**config.mk**
```make
export PLATFORM = asap7
export DESIGN_NAME = note_detector
export DESIGN_NICKNAME = d
export VERILOG_FILES = /design/src/rtl/note_detector.sv
export SDC_FILE = /design/constraint.sdc
export NUM_CORES = 1
export LEC_CHECK = 0
export ABC_CLOCK_PERIOD_IN_PS = 1880
export BUFFER_PORTS_ARGS = -buffer_cell BUFx4_ASAP7_75t_R
export CORE_MARGIN = 1
export CORE_UTILIZATION = 50
export CORNER = WC
export CTS_BUF_LIST = BUFx4_ASAP7_75t_R BUFx8_ASAP7_75t_R
export DETAILED_ROUTE_END_ITERATION = 6
export PLACE_DENSITY_LB_ADDON = 0.08
export RECOVER_POWER = 50
export SLEW_MARGIN = 40
export SYNTH_ARGS = -nofsm -noshare
export SYNTH_HDL_FRONTEND = slang
export SYNTH_SLANG_ARGS = --single-unit
```
**constraint.sdc**
```tcl
# times in ps, capacitances in fF
create_clock -name i_clk -period 1880 [get_ports i_clk]
set_input_delay 94 -clock i_clk [delete_from_list [all_inputs] [get_ports i_clk]]
set_output_delay 94 -clock i_clk [all_outputs]
set_load 2 [all_outputs]
```
**src/rtl/note_detector.sv**
```systemverilog
// ============================================================================
// note_detector : period-counting pitch detector, C5..C7 nearest-note search
// Revision 1.0 - initial release
// ============================================================================
`default_nettype none

module note_detector #(
  parameter int          PERIODS = 16,
  parameter logic [15:0] HYST    = 16'd256,
  parameter logic [23:0] REF     = 24'd524288,
  parameter logic [23:0] TOL     = 24'd15360
) (
  input  logic        i_clk,
  input  logic        i_rst,
  input  logic        i_sample_valid,
  input  logic [15:0] i_sample,
  output logic [4:0]  o_note,
  output logic        o_note_valid,
  output logic        o_note_hit,
  output logic        o_timeout,
  output logic        o_busy
);

  localparam int             XW      = (PERIODS > 1) ? $clog2(PERIODS) : 1;
  localparam logic [XW-1:0]  X_LAST  = XW'(PERIODS - 1);
  localparam logic [11:0]    CNT_MAX = 12'hFFF;
  localparam logic [4:0]     K_LAST  = 5'd24;

  typedef enum logic [1:0] {IDLE, MEASURE, SEARCH, DONE} state_t;

  state_t        state;
  logic [11:0]   cnt;
  logic [XW-1:0] xcnt;
  logic          arm;
  logic          crossing;
  logic [4:0]    k;
  logic [4:0]    best_k;
  logic [23:0]   best_d;

  logic          arm_next;
  logic          crossing_next;
  logic [11:0]   inc;
  logic [23:0]   prod;
  logic [23:0]   diff;

  // Phase increments of the synth oscillator, one per semitone from C5 to C7.
  function automatic logic [11:0] inc_lut(input logic [4:0] idx);
    case (idx)
      5'd0:    inc_lut = 12'd536;
      5'd1:    inc_lut = 12'd568;
      5'd2:    inc_lut = 12'd601;
      5'd3:    inc_lut = 12'd637;
      5'd4:    inc_lut = 12'd675;
      5'd5:    inc_lut = 12'd715;
      5'd6:    inc_lut = 12'd758;
      5'd7:    inc_lut = 12'd803;
      5'd8:    inc_lut = 12'd851;
      5'd9:    inc_lut = 12'd901;
      5'd10:   inc_lut = 12'd955;
      5'd11:   inc_lut = 12'd1011;
      5'd12:   inc_lut = 12'd1072;
      5'd13:   inc_lut = 12'd1135;
      5'd14:   inc_lut = 12'd1203;
      5'd15:   inc_lut = 12'd1274;
      5'd16:   inc_lut = 12'd1350;
      5'd17:   inc_lut = 12'd1430;
      5'd18:   inc_lut = 12'd1515;
      5'd19:   inc_lut = 12'd1606;
      5'd20:   inc_lut = 12'd1701;
      5'd21:   inc_lut = 12'd1802;
      5'd22:   inc_lut = 12'd1909;
      5'd23:   inc_lut = 12'd2023;
      default: inc_lut = 12'd2143;
    endcase
  endfunction

  // Hysteresis: a crossing needs a dip below -HYST before the signal returns to >= 0.
  always_comb begin
    arm_next      = arm;
    crossing_next = 1'b0;
    if (i_sample_valid) begin
      if ($signed(i_sample) < -$signed({1'b0, HYST})) begin
        arm_next = 1'b1;
      end else if (!i_sample[15] && arm) begin
        arm_next      = 1'b0;
        crossing_next = 1'b1;
      end
    end
  end

  always_comb begin
    inc  = inc_lut(k);
    prod = {12'd0, cnt} * {12'd0, inc};
    diff = (prod >= REF) ? (prod - REF) : (REF - prod);
  end

  always_ff @(posedge i_clk) begin
    if (i_rst) begin
      state        <= IDLE;
      cnt          <= 12'd0;
      xcnt         <= '0;
      arm          <= 1'b0;
      crossing     <= 1'b0;
      k            <= 5'd0;
      best_k       <= 5'd0;
      best_d       <= 24'd0;
      o_note       <= 5'd0;
      o_note_valid <= 1'b0;
      o_note_hit   <= 1'b0;
      o_timeout    <= 1'b0;
      o_busy       <= 1'b0;
    end else begin
      o_note_valid <= 1'b0;
      o_timeout    <= 1'b0;
      case (state)
        IDLE: begin
          arm      <= arm_next;
          crossing <= crossing_next;
          if (crossing) begin
            cnt   <= {11'd0, i_sample_valid};
            xcnt  <= '0;
            state <= MEASURE;
          end
        end

        MEASURE: begin
          if (crossing && (xcnt == X_LAST)) begin
            // cnt freezes here; samples from now until IDLE are discarded
            state    <= SEARCH;
            o_busy   <= 1'b1;
            k        <= 5'd0;
            best_k   <= 5'd0;
            best_d   <= '1;
            arm      <= 1'b0;
            crossing <= 1'b0;
          end else if (i_sample_valid && (cnt == CNT_MAX)) begin
            o_timeout <= 1'b1;
            state     <= IDLE;
            arm       <= 1'b0;
            crossing  <= 1'b0;
          end else begin
            arm      <= arm_next;
            crossing <= crossing_next;
            if (crossing)       xcnt <= xcnt + XW'(1);
            if (i_sample_valid) cnt  <= cnt + 12'd1;
          end
        end

        SEARCH: begin
          crossing <= 1'b0;
          if (diff < best_d) begin
            best_k <= k;
            best_d <= diff;
          end
          if (k == K_LAST) begin
            state <= DONE;
          end else begin
            k <= k + 5'd1;
          end
        end

        default: begin
          crossing     <= 1'b0;
          o_note       <= best_k;
          o_note_hit   <= (best_d <= TOL);
          o_note_valid <= 1'b1;
          o_busy       <= 1'b0;
          state        <= IDLE;
        end
      endcase
    end
  end

endmodule

`default_nettype wire

```
==> results of run 1 <==
==> cell usage in the layout (no fill, tap or decap), types with 39 or more instances in the layout <==
| master | Yosys | layout |
|---|---|---|
| INVx1 | 207 | 207 |
| NOR2x1 | 169 | 169 |
| FAx1 | 94 | 94 |
| OR3x1 | 82 | 82 |
| DFFHQNx1 | 75 | 75 |
| XNOR2x2 | 69 | 69 |
| AO21x1 | 66 | 66 |
| OR2x2 | 60 | 60 |
| NAND2x1 | 53 | 53 |
| OA21x2 | 46 | 46 |
| XOR2x2 | 42 | 42 |
| BUFx2 | 82 | 42 |
| OA211x2 | 39 | 39 |
==> flip-flops by register name, indices dropped and copies added, names as in the netlist, 2 cells and up <==
| signal | flops |
|---|---|
| best_d | 24 |
| best_k | 5 |
| cnt | 12 |
| inc | 12 |
| k | 5 |
| o_note | 5 |
| state | 2 |
| xcnt | 4 |
==> path summary, 6_finish.rpt <==
kind                              startpoint        end  cells after the start
worst max-delay path                  cnt[8]  best_d[1]                     31
worst min-delay path            i_sample[15]   crossing                      3
worst max register to register        cnt[8]  best_d[1]                     31
worst min register to register     best_d[8]  best_d[8]                      1
==> worst reg2reg max path: cells and delay by family (launching register included) <==
kind / cells / stage delay [ps]
buffers and inverters: 9 / 448
DFF: 1 / 133
and+or+nand+nor: 6 / 296
AOI/OAI and AO/OA: 8 / 391
adders and majority gates: 4 / 307
xor gates and xnor gates: 4 / 200
==> layer usage <==
metal | vias up | GRT usage [%]
M1 | 4193 | -
M2 | 6049 | 22.2
M3 | 364 | 19.8
M4 | 37 | 1.44
M5 | 0 | 1.85
M6 | 0 | 0
M7 | - | 0
==> cell type report <==
cell class / count / area [um2] / share of cell area [%]
Timing Repair Buffer: 66 / 5.55 / 3.54
Sequential cell: 75 / 21.9 / 13.9
Tap cell: 128 / 3.73 / 2.38
Multi-Input combinational cell: 982 / 115 / 73.4
Clock inverter: 7 / 0.642 / 0.409
Inverter: 207 / 9.05 / 5.77
Clock buffer: 9 / 0.919 / 0.585
==> per-stage QoR <==
step	area, um2	power, mW
after floorplan	155	0.0474
after global routing	157	0.0722
final	157	0.0702
after global placement	154	0.0483
after detailed placement	154	0.0483
after CTS	156	0.0708
==> cell families after synthesis <==
family          Yosys count  share of synthesized area (%)
fa+ha+maj               111                           13.8
xor+xnor                111                           11.5
compound gates          254                           18.9
flops                    75                           14.1
simple gates            506                           30.0
buf+inv                 314                           11.8
==> power by group <==
| group | total, mW | switching [mW] | internal (mW) |
|---|---|---|---|
| logic | 0.00942 | 0.00343 | 0.00391 |
| registers | 0.0373 | 0.000109 | 0.0370 |
| clock network | 0.0235 | 0.0151 | 0.00839 |
==> results.json, run 1 <==
{
  "cp_common_cell": "BUFx2",
  "nets": 1454,
  "worst_path_largest_cell_delay_ps": 133,
  "syn_avg_cell_area_um2": 0.113,
  "setup_ws_ps": 76.2,
  "drt_pre_antenna_iters": 2,
  "dr_wl_m4_um": 152,
  "clockBufferDepth": 2,
  "run_status": "complete, no violations",
  "post_cts_resized": 0,
  "antenna_left": 0,
  "peakVddDrop_v": 0.000246,
  "path_max_fanout": 30,
  "synth_flop_cell": "DFFHQNx1",
  "layout_worst_path_cycle_share_pct": 95.9,
  "min_path_type": "input port to flop",
  "fp.dieH_um": 19.6,
  "synth_top_area_share_pct": 14.1,
  "die_area_um2": 385,
  "hold_violations": 0,
  "dp.cells": 1445,
  "yosysTopAreaCell": "DFFHQNx1",
  "setup_viol": 0,
  "viasPerCell": 7.22,
  "dp_hpwl_um": 2330,
  "critical_path.startpoint_type": "flop",
  "setup_tns_ps": 0,
  "core_um2": 303,
  "finalCriticalPeriod_ps": 1804,
  "tightestPinTransition_ps": 178,
  "hold_ws_ps": 45.5,
  "syn-num-nets": 1484,
  "wl_per_cell_um": 1.97,
  "gp_congestion": 0.563,
  "synth-seq-area-share_pct": 14.1,
  "cellPowerDensity_nw_per_um2": 447,
  "syn_area_um2": 155,
  "cts-buffers-inserted": 9,
  "htreeDepth": 3,
  "grt_pass1_vias": 9978,
  "antenna_cells": 0,
  "ff2ff_setup_slack_ps": 76,
  "rows": 64,
  "cp-end-kind": "flop",
  "leakage_nw": 2300,
  "worstSkewPairLatency_ps": 101,
  "clk_pin_slew_ps": 40,
  "drtIter0Drc": 215,
  "path_buf_inv": 9,
  "initial_core_util_pct": 51.2,
  "cts_sinks": 75,
  "slowest_stage": "DFFHQNx1",
  "wirelength_um": 2900,
  "yosysUniqueCellTypes": 43,
  "yosysMostFrequentCell": "INVx1",
  "synth.area.top_cells": "DFFHQNx1, FAx1, NOR2x1",
  "wl_m2_um": 1190,
  "slew_headroom_pct": 44.5,
  "cpLargestDelayFamily": "buffers and inverters",
  "pre_cts_ws_ps": 80.7,
  "maxCapViolCount": 0,
  "grt_max_degree": 41,
  "cts_setup_buffers": 0,
  "ios": 28,
  "final_util_pct": 51.7,
  "cp.required_ps": 1953,
  "io_buffers": 19,
  "synth_cells": 1371,
  "wl_m3_um": 1510,
  "synth_common_cells": "INVx1, NOR2x1, FAx1, BUFx2, OR3x1",
  "num_vias": 10643,
  "die_w_um": 19.6,
  "top_layer": "M5",
  "max_freq_mhz": 554,
  "postSynth.asyncResetShare_pct": 0,
  "crit_arrival_ps": 1876,
  "num-fill-cells": 1780,
  "stdcell_count": 1474,
  "rsz0062_at_grt": "false",
  "fin_skew_ps": 7.81,
  "grt_overflow": 0,
  "cts_tree": "built",
  "ys_ff_latch": 75,
  "drc": 0,
  "slew_viol_final": 0,
  "path_class": "flop to flop",
  "track_usage_pct": 9.41,
  "ys_warn_count": 1,
  "clk_root_buffer_cell": "BUFx4",
  "cts_hold_buf": 0,
  "synthToLayoutAreaGrowth_pct": 0.994,
  "grt_first_pass_wirelength_um": 4770,
  "drive_gt1_share_pct": 30.2
}
Note: power is estimated with default switching activity, not from simulation.
==> inputs of run 2 (changes only) <==
--- a/config.mk
+++ b/config.mk
@@ -6,7 +6,7 @@
 export NUM_CORES = 1
 export LEC_CHECK = 0
 export ABC_CLOCK_PERIOD_IN_PS = 1880
-export BUFFER_PORTS_ARGS = -buffer_cell BUFx4_ASAP7_75t_R
+export BUFFER_PORTS_ARGS = -buffer_cell BUFx2_ASAP7_75t_R
 export CORE_MARGIN = 1
 export CORE_UTILIZATION = 50
 export CORNER = WC
@@ -14,6 +14,7 @@
 export DETAILED_ROUTE_END_ITERATION = 6
 export PLACE_DENSITY_LB_ADDON = 0.08
 export RECOVER_POWER = 50
+export SETUP_SLACK_MARGIN = 40.0
 export SLEW_MARGIN = 40
 export SYNTH_ARGS = -nofsm -noshare
 export SYNTH_HDL_FRONTEND = slang
==> run 2 against run 1 <==
Via count up 0.53%. Critical path depth up 1. Largest cell class unchanged. Register-to-register slack better by 41 ps. Die area unchanged. Flip-flop and latch count unchanged. Cell count up 0.47%. Combinational power up 0.4%. Setup slack better by 41 ps.
==> results.json, run 2 (synthesis gave the netlist of run 1 again) <==
{
  "run_status": "complete, no violations",
  "cp_common_cell": "BUFx2",
  "nets": 1461,
  "slowest_stage": "FAx1",
  "grt_pass1_vias": 9963,
  "rsz0062_at_grt": "false",
  "die_w_um": 19.6,
  "setup_ws_ps": 117,
  "viasPerCell": 7.22,
  "setup_tns_ps": 0,
  "top_layer": "M5",
  "clk_pin_slew_ps": 39,
  "dp_hpwl_um": 2370,
  "synthToLayoutAreaGrowth_pct": 1.29,
  "final_util_pct": 51.9,
  "finalCriticalPeriod_ps": 1763,
  "antenna_left": 0,
  "path_max_fanout": 30,
  "fp.dieH_um": 19.6,
  "clockBufferDepth": 2,
  "min_to": "crossing",
  "reg2reg_depth": 32,
  "top_register": "best_d",
  "track_usage_pct": 9.44,
  "min_path_cells": 3,
  "dr_wl_m4_um": 154,
  "ios": 28,
  "wl_m3_um": 1540,
  "ff2ff_setup_slack_ps": 117,
  "worst_path_largest_cell_delay_ps": 122,
  "cts_tree": "built",
  "setup_viol": 0,
  "clk_root_buffer_cell": "BUFx4",
  "drt_pre_antenna_iters": 4,
  "wirelength_um": 2910,
  "initial_core_util_pct": 51.2,
  "antenna_cells": 0,
  "min_path_type": "input port to flop",
  "num-fill-cells": 1682,
  "htreeDepth": 3,
  "cts-buffers-inserted": 9,
  "multi_input_area_um2": 115,
  "layout_worst_path_cycle_share_pct": 93.8,
  "rr_endpoint": "best_d[1]",
  "wl_m2_um": 1180,
  "drive_gt1_share_pct": 30.7,
  "layout_common_cells": "INVx1, NOR2x1, FAx1",
  "core_um2": 303,
  "rows": 64,
  "largest_register_ffs": 24,
  "crit-reg2reg-launch": "inc[5]",
  "final_common_cell": "INVx1",
  "drtIter0Drc": 243,
  "gp_congestion": 0.558,
  "grt_first_pass_wirelength_um": 4800,
  "power_uw": 71.5,
  "io_buffers": 19,
  "fin_skew_ps": 8.04,
  "die_area_um2": 385,
  "min-delay-start": "i_sample[15]",
  "worstSkewPairLatency_ps": 100,
  "seq_area_um2": 21.9,
  "crit_arrival_ps": 1838,
  "maxCapViolCount": 0,
  "leakage_nw": 2290,
  "slew_viol_final": 0,
  "num_vias": 10699,
  "path_class": "flop to flop",
  "slew_headroom_pct": 44.4,
  "cts_sinks": 75,
  "grt_overflow": 0,
  "hold_violations": 0,
  "cp-end-kind": "flop",
  "grt_max_degree": 32,
  "critical_path.startpoint_type": "flop",
  "max_freq_mhz": 567,
  "drc": 0,
  "cellPowerDensity_nw_per_um2": 454,
  "tightestPinTransition_ps": 178,
  "peakVddDrop_v": 0.000319,
  "pre_cts_ws_ps": 88.1,
  "cp.required_ps": 1955,
  "wl_per_cell_um": 1.97
}
run 2: changes by cell type in the layout (fill, tap and decap cells not counted), moves of 2 or more:
cell / change
INVx4: +2
BUFx2: +24
BUFx6f: +2
DFFHQNx1: -2
DFFHQNx2: +2
BUFx4: -19
run 2: area by class of cell:
class                      instances  area share, %
clock inverter                     6          0.500
tap                              128           2.37
multi-input combinational        982           73.2
inverter                         207           5.75
clock buffer                      10          0.695
sequential                        75           13.9
timing repair buffer              73           3.59
run 2: how the worst max path moves through the flow:
stage	startpoint	to	slack, ps	depth (start not counted)
2_1_floorplan	cnt[0]	best_k[2]	169	30
3_3_place_gp	inc[5]	best_d[0]	99	30
3_5_place_dp	inc[5]	best_d[0]	88	30
4_1_cts	inc[5]	best_d[1]	84	30
5_1_grt	inc[5]	best_d[1]	46	32
6_report	inc[5]	best_d[1]	117	32
run 2: critical path, delay by kind of cell (launching register included):
family,cells,cell delay [ps]
AO/OA/AOI/OAI,9,379
XOR/XNOR,3,174
adder cells (fa/ha/maj),5,337
buffers and inverters,8,397
flip-flops,1,117
AND/OR/NAND/NOR,7,321
run 2: timing repair:
item | in CTS | in global routing
setup endpoints to repair | 0 | 29
setup buffers | 0 | 5
hold buffers | 0 | 0
resized for setup | 0 | 3
run 2: stage by stage:
step / std cells / instance area (um2) / hold slack, ps
floorplan: 1371 / 155 / 93.3
finish: 1481 / 157 / 39.2
detailed placement: 1451 / 154 / 97.7
global route: 1481 / 157 / 28.8
CTS: 1467 / 156 / 30.3
global placement: 1449 / 154 / 97.4
run 2: report_power, final:
group	internal [mW]	switching, mW
clock network	0.00964	0.0151
logic	0.00390	0.00348
registers	0.0370	0.000115
total	0.0505	0.0187
run 2: per-layer routing:
| metal | up-vias | global-route usage, % |
|---|---|---|
| M7 | - | 0 |
| M6 | 0 | 0 |
| M5 | 0 | 1.81 |
| M4 | 35 | 1.41 |
| M3 | 349 | 20.2 |
| M2 | 6106 | 22.0 |
| M1 | 4209 | - |
==> inputs of run 3 (changes only) <==
--- a/config.mk
+++ b/config.mk
@@ -7,8 +7,9 @@
 export LEC_CHECK = 0
 export ABC_CLOCK_PERIOD_IN_PS = 1880
 export BUFFER_PORTS_ARGS = -buffer_cell BUFx2_ASAP7_75t_R
+export CAP_MARGIN = 20
 export CORE_MARGIN = 1
-export CORE_UTILIZATION = 50
+export CORE_UTILIZATION = 25
 export CORNER = WC
 export CTS_BUF_LIST = BUFx4_ASAP7_75t_R BUFx8_ASAP7_75t_R
 export DETAILED_ROUTE_END_ITERATION = 6
==> run 3 against run 2 <==
Final area up 2.7%. Register-to-register slack better by 2 ps. Total power up 11%. Clock-buffer cell count up 2. Sequential share of layout area down 0.34 points. Hold slack better by 23 ps. Global-route usage down 3.3 points. Combinational power up 3.0%. Fmax about the same. Core utilization down 26 points. Setup slack better by 1.5 ps.
==> results.json, run 3 (synthesis gave the netlist of run 1 again) <==
{
  "crit-reg2reg-launch": "cnt[1]",
  "critical_path.startpoint_type": "flop",
  "max_freq_mhz": 568,
  "clk_pin_slew_ps": 24,
  "path_class": "flop to flop",
  "io_buffers": 19,
  "slew_headroom_pct": 45.7,
  "tightestPinTransition_ps": 174,
  "dp_hpwl_um": 3010,
  "drc": 0,
  "viasPerCell": 6.91,
  "grt_pass1_vias": 10111,
  "num_vias": 10765,
  "drtIter0Drc": 274,
  "drt_pre_antenna_iters": 4,
  "rows": 92,
  "cts_tree": "built",
  "rsz0062_at_grt": "false",
  "worst_path_largest_cell_delay_ps": 134,
  "fp.dieH_um": 26.9,
  "worstSkewPairLatency_ps": 81,
  "pwr-share-clk_pct": 40.4,
  "wl_per_cell_um": 2.31,
  "reg2reg_depth": 32,
  "initial_core_util_pct": 25.1,
  "die_w_um": 26.9,
  "setup_tns_ps": 0,
  "gp_congestion": 0.558,
  "slew_viol_final": 0,
  "peakVddDrop_v": 0.000263,
  "path_max_fanout": 15,
  "finalCriticalPeriod_ps": 1762,
  "cts_hold_buf": 0,
  "cts-buffers-inserted": 9,
  "antenna_cells": 0,
  "cp_common_cell": "BUFx2",
  "swShare_pct": 23.0,
  "top_register": "best_d",
  "grt_first_pass_wirelength_um": 5640,
  "antenna_left": 0,
  "cellPowerDensity_nw_per_um2": 491,
  "layout_worst_path_cycle_share_pct": 93.7,
  "switchingPower_uw": 18.2,
  "path_depth": 32,
  "hold_violations": 0,
  "clk_root_buffer_cell": "BUFx8",
  "min_to": "crossing",
  "core_um2": 618,
  "final_common_cell": "INVx1",
  "run_status": "complete, no violations",
  "grt_overflow": 0,
  "wirelength_um": 3600,
  "nets": 1481,
  "combPwrFrac_pct": 12.3,
  "die_area_um2": 725,
  "internal_power_uw": 58.8,
  "min-delay-start": "i_sample[15]",
  "fin_skew_ps": 5.08,
  "leakage_nw": 2370,
  "largest_register_ffs": 24,
  "synthToLayoutAreaGrowth_pct": 3.98,
  "cp-end-kind": "flop",
  "path_buf_inv": 9,
  "crit_arrival_ps": 1824,
  "maxCapViolCount": 0,
  "grt_max_degree": 31,
  "power_uw": 79.4,
  "htreeDepth": 3,
  "clockBufferDepth": 2,
  "ios": 28,
  "min_path_cells": 3,
  "rr_endpoint": "best_d[0]",
  "drive_gt1_share_pct": 31.8,
  "layout_common_cells": "INVx1, NOR2x1, FAx1",
  "track_usage_pct": 6.09,
  "seqPwrFrac_pct": 47.4,
  "cpLargestDelayFamily": "simple AND/OR/NAND/NOR gates",
  "ff2ff_setup_slack_ps": 118,
  "min_path_type": "input port to flop",
  "cp.required_ps": 1942,
  "setup_viol": 0,
  "cts_sinks": 75,
  "slowest_stage": "DFFHQNx1"
}
==> run 3: cell count changes in the layout (fill, tap and decap cells not counted), sizes merged <==
cell,previous run,this run
CKINVDC,1,0
BUF,83,105
INV,212,211
==> run 3: power by group through the flow <==
stage | logic [mW] | registers [mW] | clock network (mW)
after floorplan | 0.00861 | 0.0388 | 0
after global placement | 0.00941 | 0.0389 | 0
after detailed placement | 0.00975 | 0.0389 | 0
after CTS | 0.00976 | 0.0376 | 0.0330
after global routing | 0.0102 | 0.0376 | 0.0343
final | 0.00974 | 0.0376 | 0.0320
==> run 3: repair_timing <==
action,4_1_cts,5_1_grt
endpoints found under the hold margin,0,0
setup buffers,0,9
pin swaps,0,4
gates resized for setup,1,8
endpoints found under the setup margin,1,26
==> run 3: routing by layer <==
metal  GRT usage, %  routed length [um]  vias to the layer above
M1                -                   -                     4249
M2             15.9                1730                     6221
M3             11.5                1700                      259
M4             1.24                 120                       36
M5            0.977                  50                        0
M6                0                   0                        0
M7                0                   0                        -
==> run 3: how the worst max path moves through the flow <==
stage                start        end  slack, ps
floorplan           cnt[0]  best_k[2]        169
global placement    inc[5]  best_d[0]         35
detailed placement  inc[5]  best_d[0]         37
CTS                 cnt[2]  best_d[0]         52
global route        cnt[1]  best_d[0]         32
finish              cnt[1]  best_d[0]        118
==> run 3: stage by stage <==
| step | utilization, % | worst slack [ps] | hold slack (ps) | area, um2 | instances |
|---|---|---|---|---|---|
| after global routing | 26.1 | 31.6 | 55.5 | 162 | 1557 |
| after CTS | 25.9 | 51.5 | 53.4 | 160 | 1540 |
| after floorplan | - | 169 | 93.3 | 155 | 1371 |
| after global placement | 25.3 | 35.3 | 99.1 | 156 | 1514 |
| final | 26.1 | 118 | 61.8 | 162 | 1557 |
| after detailed placement | 25.5 | 36.9 | 99.1 | 158 | 1524 |
==> run 3: final cells by class <==
class / count / area [um2]
tap: 184 / 5.37
sequential: 75 / 21.9
inverter: 207 / 9.05
timing repair buffer: 93 / 7.68
multi-input combinational: 982 / 115
clock buffer: 12 / 2.10
clock inverter: 4 / 0.277
fill: 2906 / 457
==> run 3: tightest hold or removal path, cell delays in order <==
cell and delay (ps):
BUFx2 20, NOR2x1 13, AND5x1 36
